File: config.mk
export PLATFORM = ihp-sg13g2
export DESIGN_NAME = lap_timer
export DESIGN_NICKNAME = d
export VERILOG_FILES = /design/src/rtl/lap_timer.sv
export SDC_FILE = /design/constraint.sdc
export NUM_CORES = 1
export LEC_CHECK = 0
export BUFFER_PORTS_ARGS = -buffer_cell sg13g2_buf_2
export CORE_ASPECT_RATIO = 0.7
export CORE_UTILIZATION = 30
export DETAILED_ROUTE_END_ITERATION = 8
export SLEW_MARGIN = 40
export SYNTH_ARGS = -nofsm -noshare
export SYNTH_HDL_FRONTEND = slang
export SYNTH_SLANG_ARGS = --single-unit
File: constraint.sdc
create_clock -name clk -period 3 [get_ports clk]
set_input_delay 0.75 -clock clk [delete_from_list [all_inputs] [get_ports clk]]
set_output_delay 0.75 -clock clk [all_outputs]
set_load 0.05 [all_outputs]
File: src/rtl/lap_timer.sv
// Tenth-second lap timer: up/down cascaded BCD count, preset load, lap hold,
// and terminal-count detection with a one-cycle done pulse.
module lap_timer #(
  parameter int CLK_HZ     = 100_000_000,
  parameter int TICK_HZ    = 10,
  parameter int MIN_DIGITS = 1
) (
  input  logic                    clk,
  input  logic                    rst,
  input  logic                    start_btn,
  input  logic                    stop_btn,
  input  logic                    clear_btn,
  input  logic                    lap_btn,
  input  logic                    load_btn,
  input  logic                    count_down,
  input  logic [4*MIN_DIGITS-1:0] preset_min,
  input  logic [7:0]              preset_sec,
  output logic [4*MIN_DIGITS-1:0] digit_min,
  output logic [3:0]              digit_st,
  output logic [3:0]              digit_su,
  output logic [3:0]              digit_tenths,
  output logic                    running,
  output logic                    done,
  output logic                    lap_active
);
  localparam int DIV = CLK_HZ / TICK_HZ;
  localparam int PW  = $clog2(DIV);
  localparam logic [3:0]  MT_MAX = (MIN_DIGITS == 2) ? 4'd9 : 4'd0;
  localparam logic [19:0] MAXV   = {MT_MAX, 4'd9, 4'd5, 4'd9, 4'd9};

  typedef enum logic [1:0] {S_IDLE, S_RUN, S_PAUSE, S_DONE} state_t;

  // count layout: {min tens, min units, sec tens, sec units, tenths}
  function automatic logic [19:0] bcd_inc(input logic [19:0] c);
    logic [19:0] r;
    r = c;
    if (c != MAXV) begin
      if (c[3:0] != 4'd9) r[3:0] = c[3:0] + 4'd1;
      else begin
        r[3:0] = 4'd0;
        if (c[7:4] != 4'd9) r[7:4] = c[7:4] + 4'd1;
        else begin
          r[7:4] = 4'd0;
          if (c[11:8] != 4'd5) r[11:8] = c[11:8] + 4'd1;
          else begin
            r[11:8] = 4'd0;
            if (c[15:12] != 4'd9) r[15:12] = c[15:12] + 4'd1;
            else begin
              r[15:12] = 4'd0;
              r[19:16] = c[19:16] + 4'd1;
            end
          end
        end
      end
    end
    return r;
  endfunction

  function automatic logic [19:0] bcd_dec(input logic [19:0] c);
    logic [19:0] r;
    r = c;
    if (c != 20'd0) begin
      if (c[3:0] != 4'd0) r[3:0] = c[3:0] - 4'd1;
      else begin
        r[3:0] = 4'd9;
        if (c[7:4] != 4'd0) r[7:4] = c[7:4] - 4'd1;
        else begin
          r[7:4] = 4'd9;
          if (c[11:8] != 4'd0) r[11:8] = c[11:8] - 4'd1;
          else begin
            r[11:8] = 4'd5;
            if (c[15:12] != 4'd0) r[15:12] = c[15:12] - 4'd1;
            else begin
              r[15:12] = 4'd9;
              r[19:16] = c[19:16] - 4'd1;
            end
          end
        end
      end
    end
    return r;
  endfunction

  function automatic logic [3:0] clamp9(input logic [3:0] d);
    return (d > 4'd9) ? 4'd9 : d;
  endfunction

  state_t        state_q, state_d;
  logic [PW-1:0] presc_q, presc_d;
  logic [19:0]   cnt_q, cnt_d, snap_q, snap_d, disp_q, disp_d;
  logic          lap_q, lap_d, done_q, done_d, rdy_q;
  logic          clr, ld, stp, sta, lp, tick, term;
  logic [19:0]   step, preset;
  logic [7:0]    pmin8;

  // rdy_q masks commands on the edge that releases reset
  always_comb begin
    clr = rdy_q & clear_btn;
    ld  = rdy_q & ~clear_btn & load_btn;
    stp = rdy_q & ~clear_btn & ~load_btn & stop_btn;
    sta = rdy_q & ~clear_btn & ~load_btn & ~stop_btn & start_btn;
    lp  = rdy_q & ~clear_btn & ~load_btn & ~stop_btn & ~start_btn & lap_btn;
  end

  assign tick  = (state_q == S_RUN) && (presc_q == PW'(DIV - 1));
  assign step  = count_down ? bcd_dec(cnt_q) : bcd_inc(cnt_q);
  assign term  = tick && (count_down ? (step == 20'd0) : (step == MAXV));
  assign pmin8 = 8'(preset_min);
  assign preset = {(MIN_DIGITS == 2) ? clamp9(pmin8[7:4]) : 4'd0, clamp9(pmin8[3:0]),
                   (preset_sec[7:4] > 4'd5) ? 4'd5 : preset_sec[7:4],
                   clamp9(preset_sec[3:0]), 4'd0};

  always_ff @(posedge clk or negedge rst) begin
    if (!rst) state_q <= S_IDLE;
    else      state_q <= state_d;
  end

  always_comb begin
    state_d = state_q;
    if (clr)                                   state_d = S_IDLE;
    else if (term)                             state_d = S_DONE;
    else if (ld && state_q != S_RUN)           state_d = S_IDLE;
    else if (stp && state_q == S_RUN)          state_d = S_PAUSE;
    else if (sta && (state_q == S_IDLE || state_q == S_PAUSE) &&
             !(count_down && cnt_q == 20'd0))  state_d = S_RUN;
  end

  always_comb begin
    running = (state_q == S_RUN);
  end

  always_comb begin
    cnt_d   = cnt_q;
    presc_d = presc_q;
    snap_d  = snap_q;
    lap_d   = lap_q;
    done_d  = 1'b0;
    if (clr) begin
      cnt_d   = '0;
      presc_d = '0;
      snap_d  = '0;
      lap_d   = 1'b0;
    end else begin
      if (state_q == S_RUN) begin
        presc_d = tick ? '0 : presc_q + PW'(1);
        if (tick) cnt_d = step;
      end
      if (ld && state_q != S_RUN) begin
        cnt_d   = preset;
        presc_d = '0;
      end
      if (term) begin
        lap_d  = 1'b0;
        done_d = 1'b1;
      end else if (lp && state_q == S_RUN) begin
        if (!lap_q) snap_d = cnt_q;
        lap_d = ~lap_q;
      end
    end
    disp_d = lap_d ? snap_d : cnt_d;
  end

  always_ff @(posedge clk or negedge rst) begin
    if (!rst) begin
      presc_q <= '0;
      cnt_q   <= '0;
      snap_q  <= '0;
      disp_q  <= '0;
      lap_q   <= 1'b0;
      done_q  <= 1'b0;
      rdy_q   <= 1'b0;
    end else begin
      presc_q <= presc_d;
      cnt_q   <= cnt_d;
      snap_q  <= snap_d;
      disp_q  <= disp_d;
      lap_q   <= lap_d;
      done_q  <= done_d;
      rdy_q   <= 1'b1;
    end
  end

  assign digit_min    = disp_q[12 +: 4*MIN_DIGITS];
  assign digit_st     = disp_q[11:8];
  assign digit_su     = disp_q[7:4];
  assign digit_tenths = disp_q[3:0];
  assign done         = done_q;
  assign lap_active   = lap_q;
endmodule

After elaboration in Yosys (flattened, before gate mapping)
Cells that the tools add are included.
{"block": "totals", "latch_bits": 0, "memories": 0, "mem_bits_rw": 0, "wordCells": 112, "out_inout_bits": 19, "mem_bits_ro": 0, "ff_bits": 85, "inputBits": 20}
{"block": "classes", "div_mod_pow": 0, "order_cmp": 3, "n_bitwise": 14, "n_addsub": 11, "n_mul": 0, "reduce_logical": 20, "n_eq_ne": 10, "n_shift": 0, "n_mux": 46}
{"operator": "20-bit 2-to-1 mux", "n": 11}
{"operator": "24-bit 2-to-1 mux", "n": 4}
{"operator": "4-bit 2-to-1 mux", "n": 13}
{"operator": "16-bit 2-to-1 mux", "n": 3}
{"operator": "20-bit zero test", "n": 2}
{"operator": "24-bit by 1-bit adder with 24-bit output, second input constant", "n": 1}
{"operator": "24-bit == test, second input constant", "n": 1}
{"operator": "12-bit 2-to-1 mux", "n": 2}
{"operator": "4-bit by 1-bit adder with 4-bit output, second input constant", "n": 5}
{"operator": "20-bit by 16-bit == test with 1-bit output, second input constant", "n": 1}
{"operator": "20-bit by 16-bit != test with 1-bit output, second input constant", "n": 1}
{"operator": "20-bit nonzero test", "n": 1}
{"operator": "4-bit by 1-bit subtractor with 4-bit output, second input constant", "n": 5}
{"operator": "8-bit 2-to-1 mux", "n": 2}
{"operator": "4-bit nonzero test", "n": 4}
{"operator": "4-bit != test, second input constant", "n": 3}
{"operator": "2-bit 2-to-1 mux", "n": 5}
{"operator": "1-bit bitwise AND", "n": 9}
{"operator": "4-bit greater-than comparator, second input constant", "n": 2}
{"operator": "1-bit logical AND", "n": 8}
{"operator": "1-bit 2-to-1 mux", "n": 6}
{"operator": "1-bit inverter", "n": 5}
{"operator": "5-bit nonzero test", "n": 1}
{"operator": "4-bit by 3-bit greater-than comparator with 1-bit output, second input constant", "n": 1}
{"operator": "8 further kinds", "n": 8}

Longest topological paths before layout
Gate-level depths: netlist (run 1).
{"block": "logic_depth", "depth_word": 13, "ltp_mapped": 14, "ltp_nobuf": 10}

Least setup slack after synthesis (run 1)
OpenSTA, ideal clock, no wires.
{"block": "synth_timing", "kind": "input to register", "from": "input count_down", "to": "register snap_q[7]", "setup_time_ns": 0.126, "required_ns": 2.874, "path_slack_ns": 0.560, "arrival_time_ns": 2.314, "n_path_buf": 4, "path_stages": 13, "cell_sequence": "buf_2 -> nand2b_2 -> nor3_2 -> and4_1 -> nor3_1 -> nor4_1 -> nand4_1 -> buf_4 -> a221oi_1 -> buf_4 -> buf_8 -> nand2b_1 -> a21oi_1"}
{"block": "synth_via", "elab_chain_len": 6, "word_cells_on_any_way": 7, "cone_classes": "eq/ne: 1; mux: 4; reduce/logical: 2"}
{"item": "start: declaration", "line": "15", "source": "input logic count_down,"}
{"item": "20-bit 2-to-1 mux", "line": "106", "source": "assign step = count_down ? bcd_dec(cnt_q) : bcd_inc(cnt_q);"}
{"item": "20-bit by 16-bit == test with 1-bit output / 20-bit zero test (equally long branches)", "line": "107", "source": "assign term = tick && (count_down ? (step == 20'd0) : (step == MAXV));"}
{"item": "1-bit 2-to-1 mux (*)", "line": "107"}
{"item": "1-bit logical AND (*)", "line": "107"}
{"item": "20-bit 2-to-1 mux (*)", "line": "152", "source": "if (term) begin"}
{"item": "20-bit 2-to-1 mux (*)", "line": "138", "source": "if (clr) begin"}
{"item": "net snap_d[7]", "line": "90", "source": "logic [19:0] cnt_q, cnt_d, snap_q, snap_d, disp_q, disp_d;"}
{"item": "end signal: assignment", "line": "175", "source": "snap_q <= snap_d;"}
{"item": "end: declaration", "line": "90"}
The timed path passes the listed nets; every way through them passes the cells marked *.
A chain may end at the register's enable or synchronous reset.

Final worst setup path (run 1)
{"block": "layout_timing", "from": "register cnt_q[7]", "to": "register snap_q[8]"}
{"block": "layout_via", "elab_chain_len": 10, "word_cells_on_any_way": 21, "cone_classes": "add/sub: 2; eq/ne: 3; mux: 12; reduce/logical: 4"}
{"item": "start: declaration", "line": "90"}
{"item": "start signal: assignment", "line": "174", "source": "cnt_q <= cnt_d;"}
{"item": "4-bit by 1-bit adder with 4-bit output (tied with other cells)", "line": "41", "source": "if (c[7:4] != 4'd9) r[7:4] = c[7:4] + 4'd1;"}
{"item": "4-bit 2-to-1 mux (tied with other cells)", "line": "41"}
{"item": "16-bit 2-to-1 mux, on equally long branches", "line": "38, 63"}
{"item": "20-bit 2-to-1 mux, on equally long branches", "line": "37, 62"}
{"item": "20-bit 2-to-1 mux (*)", "line": "106"}
{"item": "20-bit by 16-bit == test with 1-bit output / 20-bit zero test (equally long branches)", "line": "107"}
{"item": "1-bit 2-to-1 mux (*)", "line": "107"}
{"item": "1-bit logical AND (*)", "line": "107"}
{"item": "20-bit 2-to-1 mux (*)", "line": "152"}
{"item": "20-bit 2-to-1 mux (*)", "line": "138"}
{"item": "net snap_d[8]", "line": "90"}
Marked as above.

==> summary.md, run 1 <==
| Metric | Value |
|---|---|
| IO Port Bufs | `38` |
| Status | `finished, violations left` |
| Leading area contributor after synthesis | `dfrbpq_1` |
| Worst clock skew | `10.4 ps` |
| Placed Cells | `811` |
| Final setup margin | `195 ps` |
| Non-Filler Instances | `about 840` |
| CTS root buf | `buf_8` |
| Std-Cell Rows | `41` |
| Die H | `~190 um` |
| Share of layout cells above drive strength 1 | `between 8 and 9%` |
| Largest cells by area after synthesis | `dfrbpq_1, a21oi_1, nand2_1` |
| R2R depth | `13` |
| Sw frac | `22.2%` |
| Fmax | `0.356 GHz` |
| Num Clock Sinks | `81` |
| Synth Instances | `758` |
| GRT Total Usage | `6.68%` |
| Util after Layout | `around a third` |
| Library cells used by synthesis | `37` |
| Final setup viols | `0` |
| # Taps | `0` |
| DP HPWL | `19.8 mm` |
| RSZ-0062 raised after global routing | `no` |
| Post-synthesis sequential area ratio | `approximately 38%` |
| First-pass DRT Iterations | `5` |
| Slew @ Worst Pin | `489 ps` |
| Ant diodes | `0` |
| Slew margin rel. | `80.5%` |
| Failing checks | `max-fanout violations` |
| Drt wl/cell | `29.5 um` |
| Routed WL | `~25 mm` |
| GPL Wtd Cong | `0.548` |
| Via/cell ratio | `6.79` |
| P_int | `2480 uW` |
| Post-CTS Setup Bufs | `0` |
| Comb power frac | `around 14%` |
| Number of synthesis warnings | `1` |
| Hold Fails Final Rpt | `0` |
| Hold-fix buffers at CTS | `0` |
| Die Area | `49600 um2` |
| Critical path startpoint category | `register` |
| Worst-path cell with the longest stage delay | `nand4_1` |
| CTS clk-pin slew, worst paths | `30 ps` |
| Footprint of the multi-input gates | `5720 um2` |
| Seq. cell area | `between 3000 and 4000 um2` |
| Pwr/cell area | `~270 nW/um2` |
| CP Data Required Time | `approximately 3200 ps` |
| Leakage | `1.48 uW` |
| Final min period | `2810 ps` |
| Cts bufs inserted | `17` |
| TritonCTS clock tree | `built` |
| Worst hold-check path type | `reg -> reg` |
| ANT nets after route | `0` |
| Critical Path End Type | `register` |
| Max-fanout violation count | `1` |
| Max Cap Viol | `0` |
| # IOs | `39` |
| Fin nets | `850` |
| DRT iter0 DRCs | `roughly 380` |
| Fillers | `about 2300` |
| Vias in the first global route | `approximately 5800` |
| # DRC | `0` |
| Total gr overflow | `0` |
| Total number of vias | `roughly 5700` |
| Critical-path cell list | `or4_1 > nor4_1 > mux2_1 > and2_1 > nor4_1 > nand4_1 > a221oi_1 > buf_2 > buf_2 > buf_1 > buf_1 > nand2_1 > a21oi_1` |
| Net Switching | `706 uW` |
| Final TNS setup | `0 ps` |
| Dpl ws | `16.3 ps` |
| Flop pwr share | `between 40% and 50%` |
| CORE AREA | `34600 um2` |
| Design Power | `about 3200 uW` |
| Most common library cells after synthesis | `dfrbpq_1, nand2_1, a21oi_1, nor2_1, o21ai_1` |
| Arr. time, crit path | `a little under 3000 ps` |
| Clock Latency Late Sink | `~300 ps` |
| IR drop worst, VDD | `~13000 uV` |
| FF+latch count, synth | `81` |
| Post-Syn Area | `10500 um2` |
| WS Path Type | `reg -> reg` |
| Chip Width | `259 um` |
| Mean Syn Cell Area | `13.9 um2` |
| Slowest stage delay, CP | `around 360 ps` |
| Post_cts resized | `0` |
| Cell depth of the worst hold path | `2` |
| Initial cell density of the core | `between 30 and 40%` |
| Max clock buf depth | `2` |
| Main synth FF type | `dfrbpq_1` |
| Initial antenna violation count | `0` |
| Count leader, synth | `dfrbpq_1` |
| Part of the cycle the worst path needs | `93.5%` |
| Synth-to-Final Area Change | `10.2%` |
| Crit Path Max Fanout | `8` |
| Syn nets | `778` |
| Pins Over Slew Limit | `0` |
| Largest net degree at the start of global routing | `17` |
| Synth top area share | `37.7%` |
| Global-route wire length before repair | `38.4 mm` |
| CTS H-tree lvls | `4` |
| Clk network pwr share | `37.3%` |
[cell type report]
class | instances | area share, %
clock buffers | 17 | 6.46
tie cells | 1 | 0.0625
inverters | 25 | 1.19
flip-flops and latches | 81 | 34.2
clock inverters | 15 | 0.704
multi-input cells | 585 | 49.3
repair buffers | 119 | 8.12
[power by group through the flow]
| stage | registers (uW) | clock network, uW | logic (uW) |
|---|---|---|---|
| final | 1550 | 1190 | 442 |
| after global placement | 1570 | 0 | 430 |
| after CTS | 1550 | 1210 | 431 |
| after floorplan | 1570 | 0 | 284 |
| after global routing | 1560 | 1250 | 478 |
| after detailed placement | 1570 | 0 | 428 |
[layout by cell type, fill, tap and decap left out, drive strengths merged]
cell type,synthesis,layout
a21o,14,14
a21oi,66,66
a221oi,15,15
a22oi,13,13
and2,15,15
and3,8,8
and4,14,14
buf,66,136
dfrbpq,81,81
inv,25,40
mux2,8,8
nand2,80,80
nand2b,34,34
nand3,59,59
nand3b,7,7
nand4,24,24
nor2,69,69
nor2b,13,13
nor3,25,25
nor4,23,23
o21ai,60,60
or2,7,7
or3,6,6
or4,5,5
tiehi,1,1
xnor2,6,6
xor2,14,14
[per-layer routing]
layer / track usage, % / wire length [um] / part of all wire, % / vias up
Metal1: - / - / - / 2891
Metal2: 13.7 / 10700 / 43 / 2650
Metal3: 12.9 / 13200 / 53 / 170
Metal4: 0.0612 / 875 / 3.5 / 12
Metal5: 0.120 / 180 / 0.72 / -
[path summary, 6_finish.rpt]
path,startpoint,endpoint,slack (ps)
worst max-delay path,cnt_q[7],snap_q[8],190
worst min-delay path,snap_q[13],disp_q[13],290
worst max register to register,cnt_q[7],snap_q[8],190
worst min register to register,snap_q[13],disp_q[13],290
max in group asynchronous,rst,presc_q[18],1640
min in group asynchronous,rst,disp_q[12],670
[registers in the layout (all words and copies together) (netlist names)]
name        cells
cnt_q          20
snap_q         16
done            1
disp_q         16
rdy_q           1
state_q         2
lap_active      1
presc_q        24
[cell families after synthesis]
group           Yosys count  share of synthesized area [%]
flops                    81                           37.7
mux                       8                           1.38
compound gates          168                           16.0
simple gates            389                           34.2
xor+xnor                 20                           2.76
other cells               1                         0.0689
buf+inv                  91                           7.94
[critical path, delay by kind of cell (launching register included)]
kind                   cells  cell delay [ps]
multiplexers               1              240
flip-flops                 1              230
buffers and inverters      4              500
AND/OR/NAND/NOR            6             1420
AO/OA/AOI/OAI              2              280
[metrics by stage]
stage	cell area, um2	hold WS, ps
after detailed placement	10800	280
after CTS	11600	288
after global placement	10800	274
after global routing	11600	299
after floorplan	10500	265
final	11600	288
Power figures use the tool's default switching activity.
==> run 2: changes to the inputs <==
--- a/config.mk
+++ b/config.mk
@@ -5,10 +5,11 @@
 export SDC_FILE = /design/constraint.sdc
 export NUM_CORES = 1
 export LEC_CHECK = 0
-export BUFFER_PORTS_ARGS = -buffer_cell sg13g2_buf_2
+export CAP_MARGIN = 20
 export CORE_ASPECT_RATIO = 0.7
 export CORE_UTILIZATION = 30
 export DETAILED_ROUTE_END_ITERATION = 8
+export DONT_BUFFER_PORTS = 1
 export SLEW_MARGIN = 40
 export SYNTH_ARGS = -nofsm -noshare
 export SYNTH_HDL_FRONTEND = slang
==> run 2 against run 1 <==
- via count fell by 2.2%
- sequential power about the same
- clock skew fell by 0.92 ps
- clock-buffer cell count unchanged
- the flow still finishes with violations (max-fanout violations)
- clock power about the same
- first-iteration DRC count shrank 21%
- critical path depth decreased by 1
- largest cell class unchanged
- register-to-register slack barely moved
- sequential share of layout area rose by 1.4 points
- routed wire length increased by 0.70%
- sequential cell count did not move
- hold slack better by 6.4 ps
==> summary.md, run 2 (synthesized netlist as in run 1, its figures left out) <==
| Metric | Value |
|---|---|
| Status | `finished, violations left` |
| Failing checks | `max-fanout violations` |
| TritonCTS clock tree | `built` |
| Die Area | `49600 um2` |
| Arr. time, crit path | `2960 ps` |
| Slew @ Worst Pin | `around 520 ps` |
| Most common cell after layout, fill and taps aside | `dfrbpq_1` |
| Hold EP | `snap_q[3]` |
| Biggest regs | `presc_q (24), cnt_q (20)` |
| # Taps | `0` |
| Num Clock Sinks | `81` |
| ANT nets after route | `0` |
| CP startpoint | `cnt_q[8]` |
| Final min period | `2810 ps` |
| Clock Latency Late Sink | `300 ps` |
| Pins Over Slew Limit | `0` |
| Fmax | `between 0.3 and 0.4 GHz` |
| Pwr/cell area | `285 nW/um2` |
| R2R depth | `12` |
| Max Cap Viol | `0` |
| Initial antenna violation count | `0` |
| Critical Path End Type | `register` |
| Hold-fix buffers at CTS | `0` |
| RSZ-0062 raised after global routing | `no` |
| Total number of vias | `between 5000 and 6000` |
| Total gr overflow | `0` |
| Part of the cycle the worst path needs | `93.7%` |
| Design Power | `3170 uW` |
| # IOs | `39` |
| R2r setup slk | `190 ps` |
| IO Port Bufs | `0` |
| Vias in the first global route | `5759` |
| Reg-to-reg critical path endpoint | `disp_q[12]` |
| Worst clock skew | `9.43 ps` |
| Hold Fails Final Rpt | `0` |
| CTS H-tree lvls | `4` |
| Critical path startpoint category | `register` |
| Fin nets | `796` |
| CORE AREA | `roughly 35000 um2` |
| Max clock buf depth | `2` |
| Post-CTS Setup Bufs | `0` |
| Chip Width | `259 um` |
| Cell depth of the worst hold path | `2` |
| Slew margin rel. | `79.2%` |
| R2r startpoint | `cnt_q[8]` |
| CTS root buf | `buf_8` |
| Final setup viols | `0` |
| WS Path Type | `reg -> reg` |
| Max reg flops | `24` |
| DP HPWL | `approximately 19 mm` |
| Crit Path Max Fanout | `8` |
| DRT iter0 DRCs | `301` |
| Via/cell ratio | `~7.1` |
| Top reg by flops | `presc_q` |
| Cts bufs inserted | `17` |
| Max-fanout violation count | `1` |
| Hold Crit Start | `snap_q[3]` |
| # DRC | `0` |
| Synth-to-Final Area Change | `5.74%` |
| Commonest cells after routing, fill and taps aside | `dfrbpq_1, nand2_1, nor2_1, a21oi_1, buf_1` |
| Routed WL | `about 25 mm` |
| First-pass DRT Iterations | `5` |
| Ant diodes | `0` |
| Final TNS setup | `0 ps` |
| Die H | `192 um` |
| Std-Cell Rows | `41` |
| Largest net degree at the start of global routing | `82` |
| Fillers | `about 2300` |
| GPL Wtd Cong | `0.527` |
| Post_cts resized | `0` |
| IR drop worst, VDD | `5580 uV` |
| CTS clk-pin slew, worst paths | `30 ps` |
| GRT Total Usage | `6.79%` |
| Share of layout cells above drive strength 1 | `around 3.7%` |
| Drt wl/cell | `roughly 32 um` |
| CP Data Required Time | `3150 ps` |
| Leakage | `between 1.5 and 2 uW` |
| Worst hold-check path type | `reg -> reg` |
| Initial cell density of the core | `between 30 and 40%` |
| Global-route wire length before repair | `38.7 mm` |
run 2: changes by cell type in the layout (fill, tap and decap cells not counted):
cell   previous run  this run
buf_2            43         0
buf_1            76        65
run 2: worst max path at each step:
stage,cells past startpoint,endpoint,slack [ps]
3_3_place_gp,11,snap_q[10],200
2_1_floorplan,13,snap_q[7],560
4_1_cts,12,disp_q[12],250
6_report,12,disp_q[12],190
3_5_place_dp,11,snap_q[10],120
5_1_grt,12,disp_q[12],30
run 2: critical path, cell delays in order, from the launching register on:
cell and delay, ps:
dfrbpq_1 220, buf_1 190, and2_1 180, and4_1 270, nand2_1 190, and3_1 140
nor4_1 310, nand4_1 380, a221oi_1 220, buf_1 210, buf_1 120, nand2b_1 100
nand3_1 130
run 2: metrics by stage:
stage | hold WS, ps | instance area [um2] | utilization, % | std cells | worst slack, ps
floorplan | 265 | 10500 | - | 758 | 560
global placement | 283 | 10300 | 29.8 | 757 | 203
detailed placement | 287 | 10300 | 29.8 | 757 | 124
CTS | 297 | 11100 | 32.2 | 789 | 249
global route | 315 | 11100 | 32.2 | 789 | 27.1
finish | 294 | 11100 | 32.2 | 789 | 190
run 2: layer usage:
metal / global-route usage (%) / routed length, um
Metal2: 13.4 / 10600
Metal3: 13.3 / 13500
Metal4: 0.192 / 791
Metal5: 0.162 / 202
run 2: area by class of cell:
class | count | area [um2] | area share [%]
clock buffer | 17 | 749 | 6.73
clock inverter | 15 | 81.6 | 0.733
inverter | 25 | 138 | 1.24
multi-input combinational | 585 | 5720 | 51.4
sequential | 81 | 3970 | 35.6
tie | 1 | 7.26 | 0.0652
timing repair buffer | 65 | 472 | 4.24
run 2: report_power, final:
part	switching, uW	internal, uW
Sequential	54.3	1520
Clock	401	813
Combinational	253	124
==> run 3: changes to the inputs <==
--- a/config.mk
+++ b/config.mk
@@ -7,7 +7,7 @@
 export LEC_CHECK = 0
 export CAP_MARGIN = 20
 export CORE_ASPECT_RATIO = 0.7
-export CORE_UTILIZATION = 30
+export CORE_UTILIZATION = 40
 export DETAILED_ROUTE_END_ITERATION = 8
 export DONT_BUFFER_PORTS = 1
 export SLEW_MARGIN = 40
==> run 3 against run 2 <==
- the run still ends with max-fanout violations unresolved
- critical path depth fell by 1
- utilization rose by 11 points
- power fell by 0.42%
- cell area barely moved
- clock skew fell by 1.7 ps
- first-iteration DRC count rose by 56%
==> summary.md, run 3 (synthesized netlist as in run 1, its figures left out) <==
| Metric | Value |
|---|---|
| Max-fanout violation count | `1` |
| Fmax | `0.358 GHz` |
| Pins Over Slew Limit | `0` |
| # IOs | `39` |
| Design area | `11100 um2` |
| Via/cell ratio | `7.29` |
| Critical Path End Type | `register` |
| # Taps | `0` |
| Crit Path Max Fanout | `8` |
| GPL Wtd Cong | `0.511` |
| CTS root buf | `buf_8` |
| Cts bufs inserted | `17` |
| WS Path Type | `reg -> reg` |
| TritonCTS clock tree | `built` |
| Wire length on Metal2 | `11.3 mm` |
| Share of layout cells above drive strength 1 | `3.68%` |
| Footprint of the multi-input gates | `5720 um2` |
| Cell count along the critical path | `11` |
| Critical path destination | `disp_q[0]` |
| Top Family by Delay on Critical Path | `simple AND/OR/NAND/NOR gates` |
| Std-Cell Rows | `35` |
| Worst clock skew | `7.71 ps` |
| Critical path startpoint category | `register` |
| CP Data Required Time | `3170 ps` |
| Synth-to-Final Area Change | `5.67%` |
| Drt wl/cell | `~31 um` |
| CORE AREA | `25600 um2` |
| Total number of vias | `around 5700` |
| Reg-to-reg critical path endpoint | `disp_q[0]` |
| Initial cell density of the core | `between 40% and 50%` |
| IR drop worst, VDD | `6260 uV` |
| ANT nets after route | `0` |
| Worst hold-check path type | `reg -> reg` |
| Global-route wire length before repair | `around 39 mm` |
| Routed WL | `between 20 and 25 mm` |
| Part of the cycle the worst path needs | `93.1%` |
| Num Clock Sinks | `81` |
| R2r setup slk | `210 ps` |
| Max clock buf depth | `2` |
| DRT iter0 DRCs | `469` |
| Worst-path cell with the longest stage delay | `or4_1` |
| Ant diodes | `0` |
| Fin nets | `795` |
| CP startpoint | `cnt_q[7]` |
| R2R depth | `11` |
| Slew margin rel. | `80.2%` |
| Routed wl Metal3 | `12.4 mm` |
| RSZ-0062 raised after global routing | `no` |
| DP HPWL | `19.0 mm` |
| # DRC | `0` |
| Status | `finished, violations left` |
| Top reg by flops | `presc_q` |
| Clock Latency Late Sink | `~300 ps` |
| Worst Path Buf+Inv | `2` |
| Hold-fix buffers at CTS | `0` |
| Leakage | `~0.96 uW` |
| First-pass DRT Iterations | `5` |
| Arr. time, crit path | `2960 ps` |
| Most common cell after layout, fill and taps aside | `dfrbpq_1` |
| Max reg flops | `24` |
| CTS H-tree lvls | `4` |
| Critical-path cell list | `or4_1 > nor4_1 > mux2_1 > and2_1 > nor4_1 > nand4_1 > a221oi_1 > buf_1 > buf_1 > nand2b_1 > nand3_1` |
| Fillers | `about 1600` |
| Die H | `171 um` |
| CTS clk-pin slew, worst paths | `30 ps` |
| Total gr overflow | `0` |
| Final min period | `2790 ps` |
| Initial antenna violation count | `0` |
| Hold Fails Final Rpt | `0` |
| GRT Total Usage | `8.56%` |
| Die Area | `between 30000 and 40000 um2` |
| Largest net degree at the start of global routing | `82` |
| Slowest stage delay, CP | `330 ps` |
| Chip Width | `between 200 and 250 um` |
| Vias in the first global route | `5778` |
| Max Cap Viol | `0` |
| Seq. cell area | `3970 um2` |
| Pwr/cell area | `284 nW/um2` |
| R2r startpoint | `cnt_q[7]` |
| Failing checks | `max-fanout violations` |
| Final setup viols | `0` |
| Biggest regs | `presc_q (24), cnt_q (20)` |
| Slew @ Worst Pin | `around 500 ps` |
| Final TNS setup | `0 ps` |
| Metal4 WL | `1.04 mm` |
| Area after DPL | `10300 um2` |
| Commonest cells after routing, fill and taps aside | `dfrbpq_1, nand2_1, nor2_1, a21oi_1, buf_1` |
| IO Port Bufs | `0` |
## run 3: cell types whose count changed in the layout (fill, tap and decap cells not counted)
cell	delta
buf_1	-1
## run 3: what timing repair did
action / 4_1_cts / 5_1_grt
gates resized for setup: 0 / 0
setup buffers: 0 / 0
setup endpoints to repair: 0 / 3
## run 3: metrics by stage
| step | util, % | total power (uW) | hold WS [ps] | std cells | worst slack, ps |
|---|---|---|---|---|---|
| 2_1_floorplan | - | 1850 | 265 | 758 | 560 |
| 3_3_place_gp | 40.2 | 1950 | 282 | 756 | 128 |
| 3_5_place_dp | 40.2 | 1950 | 284 | 756 | 139 |
| 4_1_cts | 43.5 | 3160 | 299 | 788 | 239 |
| 5_1_grt | 43.5 | 3250 | 311 | 788 | 9.68 |
| 6_report | 43.5 | 3150 | 294 | 788 | 208 |
## run 3: where the power goes
group          switching [uW]  internal, uW
Sequential               57.1          1520
Combinational             252           126
Clock                     384           812
Total                     694          2460
## run 3: per-layer routing
layer	part of all wire [%]	GRT usage [%]
Metal2	46	19.1
Metal3	50	15.3
Metal4	4.2	0.147
Metal5	0.41	0
## run 3: tightest hold or removal path, cell delays in order (launching register included)
cell	delay, ps
dfrbpq_1	180
nand3_1	40
nand2_1	40
## run 3: worst min path at each step
| stage | from | end | slack [ps] | cells past startpoint |
|---|---|---|---|---|
| 4_1_cts | snap_q[4] | snap_q[4] | 300 | 2 |
| 3_3_place_gp | snap_q[11] | disp_q[11] | 280 | 2 |
| 3_5_place_dp | snap_q[11] | disp_q[11] | 280 | 2 |
| 5_1_grt | snap_q[11] | snap_q[11] | 310 | 2 |
| 2_1_floorplan | snap_q[11] | disp_q[11] | 260 | 2 |
| 6_report | snap_q[13] | disp_q[13] | 290 | 2 |
## run 3: layout make-up
class	count	share of cell area [%]
repair buffers	64	4.17
clock buffers	17	6.74
clock inverters	15	0.734
multi-input cells	585	51.4
tie cells	1	0.0652
flip-flops and latches	81	35.7
inverters	25	1.24
